`config.mk`:
```
export PLATFORM = ihp-sg13g2
export DESIGN_NAME = double_ball_timer
export DESIGN_NICKNAME = d
export VERILOG_FILES = /design/src/rtl/double_ball_timer.sv
export SDC_FILE = /design/constraint.sdc
export NUM_CORES = 1
export LEC_CHECK = 0
export BUFFER_PORTS_ARGS = -buffer_cell sg13g2_buf_2
export CORE_ASPECT_RATIO = 1.5
export CORE_UTILIZATION = 27
export DETAILED_ROUTE_END_ITERATION = 10
export SLEW_MARGIN = 20
export SYNTH_ARGS = -nofsm -noshare
export SYNTH_HDL_FRONTEND = slang
export SYNTH_SLANG_ARGS = --single-unit
```
`constraint.sdc`:
```
create_clock -name CLK -period 1.4 [get_ports CLK]
set_clock_uncertainty 0.2 [all_clocks]
set_input_delay 0.14 -clock CLK [delete_from_list [all_inputs] [get_ports CLK]]
set_output_delay 0.14 -clock CLK [all_outputs]
set_load 0.02 [all_outputs]
```
`src/rtl/double_ball_timer.sv`:
```
// Purpose : times the double-ball bonus in video frames, blinks the indicator sprite near expiry,
//           and flags the goal that consumes the bonus.
// Latency : 1 cycle; all outputs registered on the CLK edge that samples the causing input.
// Backpressure: none; single-cycle event pulses are consumed as they arrive, priority goal > pickup > startOfFrame.
//
// Ports:
//   CLK, RESETn          clock, asynchronous active-low reset
//   startOfFrame         one-cycle pulse per video frame
//   pickup               one-cycle pulse when the bonus is collected
//   goal                 one-cycle pulse when any goal is scored
//   db_enaN              sprite enable (1 shows the indicator)
//   double_active        bonus armed (ACTIVE or WARN)
//   goal_doubled         one-cycle pulse when a goal consumes the bonus
//   frames_left[10:0]    remaining bonus frames, 0 when idle
module double_ball_timer #(
    parameter int DURATION_FRAMES = 600,
    parameter int WARN_FRAMES     = 120,
    parameter int BLINK_HALF      = 8
) (
    input  logic        CLK,
    input  logic        RESETn,
    input  logic        startOfFrame,
    input  logic        pickup,
    input  logic        goal,
    output logic        db_enaN,
    output logic        double_active,
    output logic        goal_doubled,
    output logic [10:0] frames_left
);

    // Blink counter only ever needs to hold BLINK_HALF-1; keep at least one bit.
    localparam int BW = (BLINK_HALF > 1) ? $clog2(BLINK_HALF) : 1;

    localparam logic [10:0]   DUR_LD     = 11'(DURATION_FRAMES);
    localparam logic [10:0]   WARN_TH    = 11'(WARN_FRAMES);
    localparam logic [BW-1:0] BLINK_LAST = BW'(BLINK_HALF - 1);

    typedef enum logic [1:0] {
        IDLE   = 2'd0,
        ACTIVE = 2'd1,
        WARN   = 2'd2
    } state_t;

    state_t        state_q, state_d;
    logic [10:0]   fl_q, fl_d;
    logic [10:0]   fl_dec;
    logic          db_q, db_d;
    logic          gd_q, gd_d;
    logic [BW-1:0] blink_q, blink_d;

    assign fl_dec = fl_q - 11'd1;

    always_ff @(posedge CLK or negedge RESETn) begin
        if (!RESETn) begin
            state_q <= IDLE;
            fl_q    <= '0;
            db_q    <= 1'b0;
            gd_q    <= 1'b0;
            blink_q <= '0;
        end else begin
            state_q <= state_d;
            fl_q    <= fl_d;
            db_q    <= db_d;
            gd_q    <= gd_d;
            blink_q <= blink_d;
        end
    end

    always_comb begin
        state_d = state_q;
        fl_d    = fl_q;
        db_d    = db_q;
        gd_d    = 1'b0;
        blink_d = blink_q;

        case (state_q)
            IDLE: begin
                // A goal has nothing to consume here, so a simultaneous pickup still arms.
                if (pickup) begin
                    state_d = ACTIVE;
                    fl_d    = DUR_LD;
                    db_d    = 1'b1;
                    blink_d = '0;
                end
            end

            ACTIVE, WARN: begin
                if (goal) begin
                    // Goal consumes the bonus; any same-cycle pickup is dropped.
                    state_d = IDLE;
                    fl_d    = '0;
                    db_d    = 1'b0;
                    gd_d    = 1'b1;
                    blink_d = '0;
                end else if (pickup) begin
                    // Reload wins over a same-cycle frame tick: no decrement.
                    state_d = ACTIVE;
                    fl_d    = DUR_LD;
                    db_d    = 1'b1;
                    blink_d = '0;
                end else if (startOfFrame) begin
                    fl_d = fl_dec;
                    if (fl_dec == 11'd0) begin
                        // Expiry takes precedence over any blink toggle on the last frame.
                        state_d = IDLE;
                        db_d    = 1'b0;
                        blink_d = '0;
                    end else if (state_q == ACTIVE) begin
                        if (fl_dec <= WARN_TH) begin
                            state_d = WARN;
                            db_d    = 1'b1;
                            blink_d = '0;
                        end
                    end else begin
                        // Counter counts completed frames of the current half-period.
                        if (blink_q == BLINK_LAST) begin
                            db_d    = ~db_q;
                            blink_d = '0;
                        end else begin
                            blink_d = blink_q + 1'b1;
                        end
                    end
                end
            end

            default: begin
                state_d = IDLE;
                fl_d    = '0;
                db_d    = 1'b0;
                blink_d = '0;
            end
        endcase
    end

    assign db_enaN       = db_q;
    assign double_active = (state_q != IDLE);
    assign goal_doubled  = gd_q;
    assign frames_left   = fl_q;

endmodule

```
# Word-level counts from Yosys, hierarchy flattened
# Cells that the tools add are included.
# W data, S select, Z words.
# word_totals
latch_bits	0
romBits	0
mem_bits_rw	0
regBits	18
word_cells	59
memories	0
out_inout_bits	14
in_bits	5
# classes
n_eq_ne	9
n_lt_le_gt_ge	1
multipliers	0
n_addsub	2
n_reduce_logical	8
div_mod_pow	0
shifts	0
bitwise_logic	1
n_mux	33
# op_table
operator	count
$mux W11	4
$mux W3	8
$pmux W11 S2	1
$mux W2	7
$ne A6 B6 Y1 const B	2
$le A11 B7 Y1 const B	1
$logic_not A11 Y1	1
$sub A11 B1 Y11 const B	1
$mux W1	10
$ne A5 B5 Y1 const B	2
$reduce_and A4 Y1	2
$pmux W3 S2	1
$ne A4 B4 Y1 const B	1
$pmux W2 S2	1
$add A3 B1 Y3 const B	1
$eq A3 B3 Y1 const B	1
$reduce_and A3 Y1	1
$eq A2 B1 Y1 const B	1
$eq A2 B2 Y1 const B	1
$logic_not A2 Y1	1
$ne A2 B2 Y1 const B	1
$pmux W1 S2	1
$reduce_and A2 Y1	1
$reduce_bool A2 Y1	1
2 further kinds	2

# Longest topological paths before layout
# Gate-level depths: netlist (run 1).
# depth
ltp_word	9
depth_mapped	7
mapped_depth_nobuf	6

# Worst setup path after synthesis (run 1)
# OpenSTA, ideal clock, no wires.
# synth_path
kind	register to register
startpoint	register fl_q[0] (netlist: frames_left[0])
endpoint	register db_q (netlist: db_enaN)
path_slack_ps	45
required_time_ps	1078
setup_time_ps	122
synth_period_minus_slack_ps	1355
path_stages_with_launch	7
path_buffers	0
t_arrival_ps	1033
cell_sequence	dfrbpq_1 -> nor3_1 -> a221oi_1 -> nand2b_1 -> and2_1 -> o21ai_1 -> mux2_1
# synth_between
elab_chain_cells	7
elab_cells_between_ends	11
cone_classes	1 x add/sub; 1 x order compare; 2 x eq/ne; 5 x mux; 2 x reduce/logical
# synth_lines
element	line	text
from (decl)	45	logic [10:0] fl_q, fl_d;
from (signal assigned)	62	fl_q <= fl_d;
$sub A11 B1 Y11 *	51	assign fl_dec = fl_q - 11'd1;
parallel branches: the longest is 6 deep, another holds $le A11 B7 Y1	-	
to (signal assigned)	57	db_q <= 1'b0;
to (signal assigned)	63	db_q <= db_d;
to (decl)	47	logic db_q, db_d;
# Mark *: on every way between the ends. The select of a mux whose other input is x is not followed.
# A chain may end at the register's enable or synchronous reset.

# Worst setup path after layout (run 1)
# layout_path
startpoint	register fl_q[7] (netlist: frames_left[7])
endpoint	register db_q (netlist: db_enaN)
# The elaborated chain is that of the path after synthesis.

==> impl_metrics.json, run 1 <==
{
  "outcome": "completed",
  "layout_common_cells": "buf_1, o21ai_1, buf_2",
  "clk_path_buf_depth": 2,
  "syn_to_final_growth_pct": 23.1,
  "netlist.area_leader.share_pct": 41.2,
  "post-route-util_pct": 34.5,
  "ys_seq_area_share_pct": 41.2,
  "timing.setup.tns_ns": 0,
  "power_mw": 2.18,
  "rsz0062_at_grt": "true",
  "dieHeight_um": 144,
  "post-synth-top-area-cell": "dfrbpq_1",
  "hp-class": "input pin to register",
  "yosysUniqueCellTypes": 31,
  "start_util_pct": 28.1,
  "wire_per_inst_um": 22.4,
  "vias_per_cell": 5.92,
  "syn_avg_cell_area_um2": 14.4,
  "drtPass1Iterations": 4,
  "critPathKind": "register to register",
  "postPlaceCellArea_um2": 2450,
  "syn-num-nets": 154,
  "swShare_pct": 34.6,
  "clkPwrFrac_pct": 12.1,
  "path_max_fanout": 5,
  "end_kind": "register",
  "grt_max_degree": 9,
  "die_w_um": 108,
  "synth_top_cells_by_area": "dfrbpq_1, o21ai_1, nand2_1, nor2_1, nand2b_1",
  "num_vias": 1195,
  "ios": 19,
  "p_leak_nw": 317,
  "hpwl_um": 3590,
  "slew_violations": 0,
  "core_um2": 7620,
  "gp_congestion": 0.477,
  "final_common_cell": "buf_1",
  "critPathLaunchType": "register",
  "grt_overflow": 0,
  "clkSinkCount": 18,
  "ys.warnings.count": 1,
  "antenna_found_initial": 0,
  "clk_pin_slew_worst_paths_ns": 0.04,
  "wl_metal4_um": 97,
  "h-tree-depth": 2,
  "die_area_um2": 15500,
  "p_per_area_nw_per_um2": 829,
  "slew-limit-headroom_pct": 90.5,
  "fmax_mhz": 736,
  "crit_required_ns": 1.27,
  "final_layout_size_suffix_gt1_share_pct": 22.8,
  "ant_nets": 0,
  "holdWs_ns": 0.0219,
  "max_slew.worst_pin.slew_ns": 0.239,
  "final_area_um2": 2630,
  "hold_viol": 0,
  "period_share_pct": 97.0,
  "nWellTaps": 0,
  "seqPwrFrac_pct": 45.7,
  "num-nets-final": 207,
  "drc_errors": 0,
  "arrival_ns": 1.23,
  "ir_worst_vdd_mv": 6.92,
  "fin_crit_ns": 1.36,
  "synth_cells": 149,
  "wl_metal2_um": 2720,
  "clkLatencyLatePin_ns": 0.19,
  "drv_fanout": 0,
  "synth_seq_cells": 18,
  "drtIter0Drc": 104,
  "cts_root_buffer": "buf_4",
  "first_global_vias": 1157,
  "cts_inserted_buffers": 5,
  "p_int_mw": 1.43,
  "syn_area_um2": 2140,
  "p_sw_uw": 754,
  "drv_cap": 0,
  "grt_pass1_wl_um": 7240,
  "num_rows": 28,
  "track_usage_pct": 4.20,
  "tritoncts": "built",
  "setup_viol": 0,
  "wirelength_um": 4520,
  "metal3_length_um": 1710,
  "diodes": 0,
  "p_comb_share_pct": 42.2,
  "port_buffers": 18
}
## metal layers
| layer | global-route usage (%) | share of wire (%) |
|---|---|---|
| Metal2 | 11.5 | 60 |
| Metal3 | 5.79 | 38 |
| Metal5 | 0 | 0 |
| Metal4 | 0 | 2.1 |
## state kept, by name, summed over array words and instances, names as in the netlist
signal	cells
blink_q	3
db_enaN	1
frames_left	11
state_q	2
goal_doubled	1
## Yosys cell counts, drive strengths merged
library cell  count
a21o              4
a21oi             8
a221oi            1
a22oi             2
and2              2
and4              1
buf               2
dfrbpq           18
inv              12
mux2              2
nand2            14
nand2b           10
nand3             4
nand3b            2
nand4             2
nor2             16
nor2b             4
nor3              7
nor4              4
o21ai            23
or2               4
or3               2
or4               2
xnor2             2
xor2              1
## path summary, 6_finish.rpt
path / startpoint / to / slack [ns] / cells after the start
setup / recovery: frames_left[7] / db_enaN / 0.04 / 7
hold / removal: pickup / state_q[0] / 0.02 / 3
setup reg to reg: frames_left[7] / db_enaN / 0.04 / 7
hold reg to reg: blink_q[2] / blink_q[2] / 0.12 / 2
max in group asynchronous: RESETn / frames_left[0] / 0.37 / 3
min in group asynchronous: RESETn / frames_left[8] / 0.32 / 2
## logic make-up after synthesis
family          Yosys count  share of synthesized area, %
xor+xnor                  3                          2.04
mux                       2                          1.70
compound gates           38                          17.7
flops                    18                          41.2
buf+inv                  14                          4.58
simple gates             74                          32.7
## power by group through the flow
stage / Clock, mW / Sequential [mW] / Combinational (mW)
floorplan: 0 / 1.03 / 0.540
global placement: 0 / 0.987 / 0.876
detailed placement: 0 / 0.994 / 0.877
CTS: 0.272 / 0.985 / 0.884
global route: 0.293 / 1.02 / 1.02
finish: 0.265 / 0.998 / 0.921
## area by class of cell
cell class | instances | area [um2]
Timing Repair Buffer | 48 | 406
Inverter | 12 | 67.1
Clock buffer | 5 | 72.6
Fill cell | 538 | 4990
Multi-Input combinational cell | 117 | 1180
Clock inverter | 2 | 10.9
Sequential cell | 18 | 891
## metrics by stage
step | setup slack, ns | std cells
after floorplan | 0.0451 | 149
after global placement | 0.0602 | 190
after detailed placement | 0.0414 | 190
after CTS | 0.0263 | 199
after global routing | -0.0559 | 202
final | 0.0421 | 202
## critical path, stage by stage, from the launching register on
cell      delay (ns)
dfrbpq_2        0.21
buf_2           0.09
or4_1           0.20
a221oi_1        0.13
nand2b_1        0.13
and2_1          0.09
o21ai_1         0.07
mux2_1          0.14
## what timing repair did
item / CTS / global route
hold endpoints to repair: 4 / 0
resized for setup: 0 / 13
setup buffers: 0 / 3
setup endpoints to repair: 0 / 13
hold buffers: 2 / 0
(Power assumes the default switching activity.)
==> run 2, diff against run 1 <==
--- a/config.mk
+++ b/config.mk
@@ -9,6 +9,8 @@
 export CORE_ASPECT_RATIO = 1.5
 export CORE_UTILIZATION = 27
 export DETAILED_ROUTE_END_ITERATION = 10
+export GPL_TIMING_DRIVEN = 1
+export SETUP_SLACK_MARGIN = 0.5
 export SLEW_MARGIN = 20
 export SYNTH_ARGS = -nofsm -noshare
 export SYNTH_HDL_FRONTEND = slang
==> run 2 against run 1 <==
Die area unchanged. Sequential power about the same. Register-to-register slack better by 0.04 ns. Clock-buffer cell count up 1. Largest power group is now combinational logic. Largest cell class unchanged.
==> impl_metrics.json, run 2 (synthesized netlist as in run 1, its figures left out) <==
{
  "p_int_mw": 1.82,
  "p_sw_uw": 884,
  "postPlaceCellArea_um2": 2390,
  "largest_reg_flops": 11,
  "multiInputGateArea_um2": 1250,
  "slew-limit-headroom_pct": 90.5,
  "clk_pin_slew_worst_paths_ns": 0.05,
  "swShare_pct": 32.7,
  "num_rows": 28,
  "clk_path_buf_depth": 2,
  "clkLatencyLatePin_ns": 0.20,
  "ios": 19,
  "drtIter0Drc": 103,
  "hp-class": "input pin to register",
  "regArea_um2": 905,
  "grt_max_degree": 9,
  "track_usage_pct": 4.43,
  "num_vias": 1325,
  "cp-startpoint": "frames_left[8]",
  "p_leak_nw": 291,
  "die_w_um": 108,
  "place_ws_ns": 0.0867,
  "p_per_area_nw_per_um2": 793,
  "num-nets-final": 243,
  "first_global_vias": 1229,
  "syn_to_final_growth_pct": 59.2,
  "critPathKind": "register to register",
  "final_layout_size_suffix_gt1_share_pct": 33.9,
  "hpwl_um": 3270,
  "start_util_pct": 28.1,
  "nWellTaps": 0,
  "r2r-end": "state_q[0]",
  "setup_viol": 0,
  "post-route-util_pct": 44.7,
  "diodes": 0,
  "ant_nets": 0,
  "outcome": "completed",
  "wirelength_um": 4970,
  "reg2reg_from": "frames_left[8]",
  "reg2reg_depth": 8,
  "max_slew.worst_pin.slew_ns": 0.237,
  "path_max_fanout": 4,
  "antenna_found_initial": 0,
  "tritoncts": "built",
  "drc_errors": 0,
  "gp_congestion": 0.486,
  "nFillCells": 468,
  "layout_common_cells": "buf_1, o21ai_1, buf_2",
  "cts_root_buffer": "buf_4",
  "clkPwrFrac_pct": 10.2,
  "endpoint": "state_q[0]",
  "finalNonFillerCells": 239,
  "fmax_mhz": 756,
  "grt_overflow": 0,
  "critPathLaunchType": "register",
  "wire_per_inst_um": 20.8,
  "clkSinkCount": 18,
  "placed_cells": 174,
  "period_share_pct": 94.5,
  "grt_pass1_wl_um": 7680,
  "crit_required_ns": 1.26,
  "h-tree-depth": 2,
  "ir_worst_vdd_mv": 7.37,
  "drv_cap": 0,
  "core_um2": 7620,
  "p_comb_share_pct": 52.5,
  "fin_crit_ns": 1.32,
  "end_kind": "register",
  "r2r_slack_ns": 0.08,
  "rsz0062_at_grt": "true",
  "final_common_cell": "buf_1",
  "holdWs_ns": 0.0357,
  "fin_ws_ns": 0.0775,
  "seqPwrFrac_pct": 37.3,
  "hold_viol": 0,
  "arrival_ns": 1.19,
  "vias_per_cell": 5.54,
  "slew_violations": 0,
  "cts_inserted_buffers": 5,
  "final_area_um2": 3410,
  "drtPass1Iterations": 4,
  "dieHeight_um": 144,
  "drv_fanout": 0,
  "port_buffers": 18,
  "die_area_um2": 15500
}
## run 2: cell count changes in the layout (fill, tap and decap cells not counted), moves of 4 or more
cell	delta
buf_8	+13
nand2_1	-4
nand2_2	+4
buf_1	+21
dfrbpq_1	-8
dfrbpq_2	+8
buf_2	-5
buf_16	+5
## run 2: worst min-delay path by stage
| stage | startpoint | end | slack (ns) | cells past startpoint |
|---|---|---|---|---|
| after floorplan | goal | goal_doubled | 0.03 | 1 |
| final | pickup | state_q[0] | 0.04 | 3 |
| after global placement | blink_q[2] | blink_q[2] | 0.12 | 2 |
| after CTS | pickup | state_q[0] | 0.02 | 3 |
| after global routing | pickup | state_q[0] | 0.04 | 3 |
| after detailed placement | blink_q[2] | blink_q[2] | 0.11 | 2 |
## run 2: area by class of cell
| cell class | count | area share, % |
|---|---|---|
| multi-input cells | 117 | 36.8 |
| repair buffers | 84 | 31.9 |
| flip-flops and latches | 18 | 26.6 |
| clock buffers | 6 | 2.34 |
| inverters | 12 | 2.08 |
| clock inverters | 2 | 0.320 |
## run 2: what timing repair did
| action | CTS | global route |
|---|---|---|
| pin swaps | 18 | 21 |
| hold buffers | 3 | 0 |
| setup buffers | 28 | 26 |
| resized for setup | 19 | 33 |
| hold endpoints to repair | 5 | 0 |
| endpoints found under the setup margin | 22 | 28 |
## run 2: power by group through the flow
stage	registers (mW)	logic, mW	clock network, mW
3_5_place_dp	1.02	0.823	0
6_report	1.01	1.42	0.277
4_1_cts	1.00	1.07	0.280
5_1_grt	1.03	1.53	0.307
2_1_floorplan	1.06	0.568	0
3_3_place_gp	1.02	0.827	0
## run 2: per-stage QoR
stage               TNS (ns)  power [mW]
floorplan                  0        1.62
global placement           0        1.85
detailed placement         0        1.85
CTS                        0        2.35
global route         -0.0181        2.86
finish                     0        2.70
## run 2: worst max-delay path, stage by stage (launching register included)
cell and delay [ns]:
dfrbpq_2 0.21, or4_1 0.21, a221oi_1 0.13, buf_1 0.11, buf_2 0.08, nand2_2 0.05
buf_1 0.08, nand3b_1 0.05, nand4_1 0.07
## run 2: per-layer routing
metal   global-route usage, %  wire length, um
Metal2                   12.3             2910
Metal3                   5.96             1800
Metal4                      0              263
Metal5                      0                0
==> run 3, diff against run 2 <==
--- a/config.mk
+++ b/config.mk
@@ -10,7 +10,7 @@
 export CORE_UTILIZATION = 27
 export DETAILED_ROUTE_END_ITERATION = 10
 export GPL_TIMING_DRIVEN = 1
-export SETUP_SLACK_MARGIN = 0.5
+export SETUP_SLACK_MARGIN = 0.4
 export SLEW_MARGIN = 20
 export SYNTH_ARGS = -nofsm -noshare
 export SYNTH_HDL_FRONTEND = slang
==> run 3 against run 2 <==
Worst hold slack worse by 0.00087 ns. Global-route usage is 0.13 points higher. Combinational power is 9% lower. Die area unchanged. Critical path type unchanged.
==> impl_metrics.json, run 3 (synthesized netlist as in run 1, its figures left out) <==
{
  "clkPwrFrac_pct": 10.7,
  "clkSinkCount": 18,
  "period_share_pct": 94.5,
  "antenna_found_initial": 0,
  "cts_inserted_buffers": 5,
  "fin_crit_ns": 1.32,
  "cts_root_buffer": "buf_4",
  "critPathKind": "register to register",
  "wire_per_inst_um": 22.6,
  "ir_worst_vdd_mv": 4.66,
  "vias_per_cell": 5.85,
  "cp-startpoint": "frames_left[8]",
  "h-tree-depth": 2,
  "timing.setup.tns_ns": 0,
  "largest_reg_flops": 11,
  "p_sw_uw": 856,
  "grt_max_degree": 9,
  "ant_nets": 0,
  "end_kind": "register",
  "clkLatencyLatePin_ns": 0.19,
  "multiInputGateArea_um2": 1230,
  "endpoint": "state_q[1]",
  "ios": 19,
  "p_comb_share_pct": 50.2,
  "r2r-end": "state_q[1]",
  "gp_congestion": 0.477,
  "grt_pass1_wl_um": 7830,
  "grt_overflow": 0,
  "start_util_pct": 28.1,
  "reg2reg_depth": 7,
  "hp-class": "input pin to register",
  "drc_errors": 0,
  "core_um2": 7620,
  "final_area_um2": 3020,
  "drv_cap": 0,
  "drtIter0Drc": 108,
  "postPlaceCellArea_um2": 2410,
  "slew-limit-headroom_pct": 90.3,
  "holdWs_ns": 0.0348,
  "nWellTaps": 0,
  "dieHeight_um": 144,
  "path_max_fanout": 3,
  "die_w_um": 108,
  "outcome": "completed",
  "syn_to_final_growth_pct": 41.1,
  "track_usage_pct": 4.56,
  "diodes": 0,
  "setup_viol": 0,
  "p_leak_nw": 302,
  "clk_pin_slew_worst_paths_ns": 0.05,
  "nFillCells": 506,
  "die_area_um2": 15500,
  "final_common_cell": "buf_1",
  "p_int_mw": 1.71,
  "arrival_ns": 1.19,
  "num-nets-final": 228,
  "r2r_slack_ns": 0.08,
  "reg2reg_from": "frames_left[8]",
  "num_rows": 28,
  "drtPass1Iterations": 4,
  "hpwl_um": 3330,
  "final_layout_size_suffix_gt1_share_pct": 31.7,
  "max_slew.worst_pin.slew_ns": 0.243,
  "p_per_area_nw_per_um2": 850,
  "seqPwrFrac_pct": 39.0,
  "layout_common_cells": "buf_1, o21ai_1, buf_2",
  "fmax_mhz": 756,
  "rsz0062_at_grt": "true",
  "port_buffers": 18,
  "wirelength_um": 5060,
  "regArea_um2": 905,
  "swShare_pct": 33.4,
  "first_global_vias": 1253,
  "hold_viol": 0,
  "num_vias": 1310,
  "slew_violations": 0,
  "tritoncts": "built",
  "crit_required_ns": 1.26,
  "critPathLaunchType": "register",
  "clk_path_buf_depth": 2,
  "drv_fanout": 0
}
## run 3: layout make-up
class / count / share of cell area (%)
sequential: 18 / 30.0
clock buffer: 6 / 2.64
multi-input combinational: 117 / 40.6
timing repair buffer: 69 / 24.0
clock inverter: 2 / 0.361
inverter: 12 / 2.34
## run 3: power by group through the flow
stage	registers (mW)	logic, mW	clock network (mW)
after floorplan	1.06	0.568	0
after global placement	1.03	0.840	0
after detailed placement	1.03	0.839	0
after CTS	1.01	1.02	0.281
after global routing	1.02	1.41	0.306
final	1.00	1.29	0.275
## run 3: layer usage
| metal | up-vias | global-route usage (%) | wire length [um] | part of all wire, % |
|---|---|---|---|---|
| Metal1 | 679 | - | - | - |
| Metal4 | 0 | 0 | 145 | 2.9 |
| Metal2 | 597 | 12.5 | 3030 | 60 |
| Metal3 | 34 | 6.25 | 1890 | 37 |
| Metal5 | - | 0 | 0 | 0 |
## run 3: how the worst min path moves through the flow
stage,startpoint,end,cells after the start
2_1_floorplan,goal,goal_doubled,1
3_3_place_gp,blink_q[2],blink_q[2],2
3_5_place_dp,blink_q[1],blink_q[1],2
4_1_cts,pickup,state_q[0],3
5_1_grt,pickup,state_q[0],3
6_report,pickup,state_q[0],3
## run 3: repair_timing
item | in CTS | in global routing
setup buffers | 24 | 16
endpoints found under the setup margin | 20 | 21
hold endpoints to repair | 4 | 0
pin swaps | 14 | 9
resized for setup | 11 | 17
hold buffers | 2 | 0
## run 3: per-stage QoR
stage / power [mW] / util (%) / instances / setup slack [ns]
2_1_floorplan: 1.62 / - / 149 / 0.0915
3_3_place_gp: 1.87 / 31.6 / 174 / 0.105
3_5_place_dp: 1.87 / 31.6 / 174 / 0.0768
4_1_cts: 2.31 / 36.6 / 208 / 0.101
5_1_grt: 2.73 / 39.6 / 224 / -0.0148
6_report: 2.57 / 39.6 / 224 / 0.0764
## run 3: worst max-delay path, stage by stage (launching register included)
cell and delay (ns):
dfrbpq_2 0.20, or4_1 0.21, a221oi_1 0.13, buf_1 0.11, buf_2 0.08, nand2_2 0.05
mux2_1 0.14, nor3_2 0.07
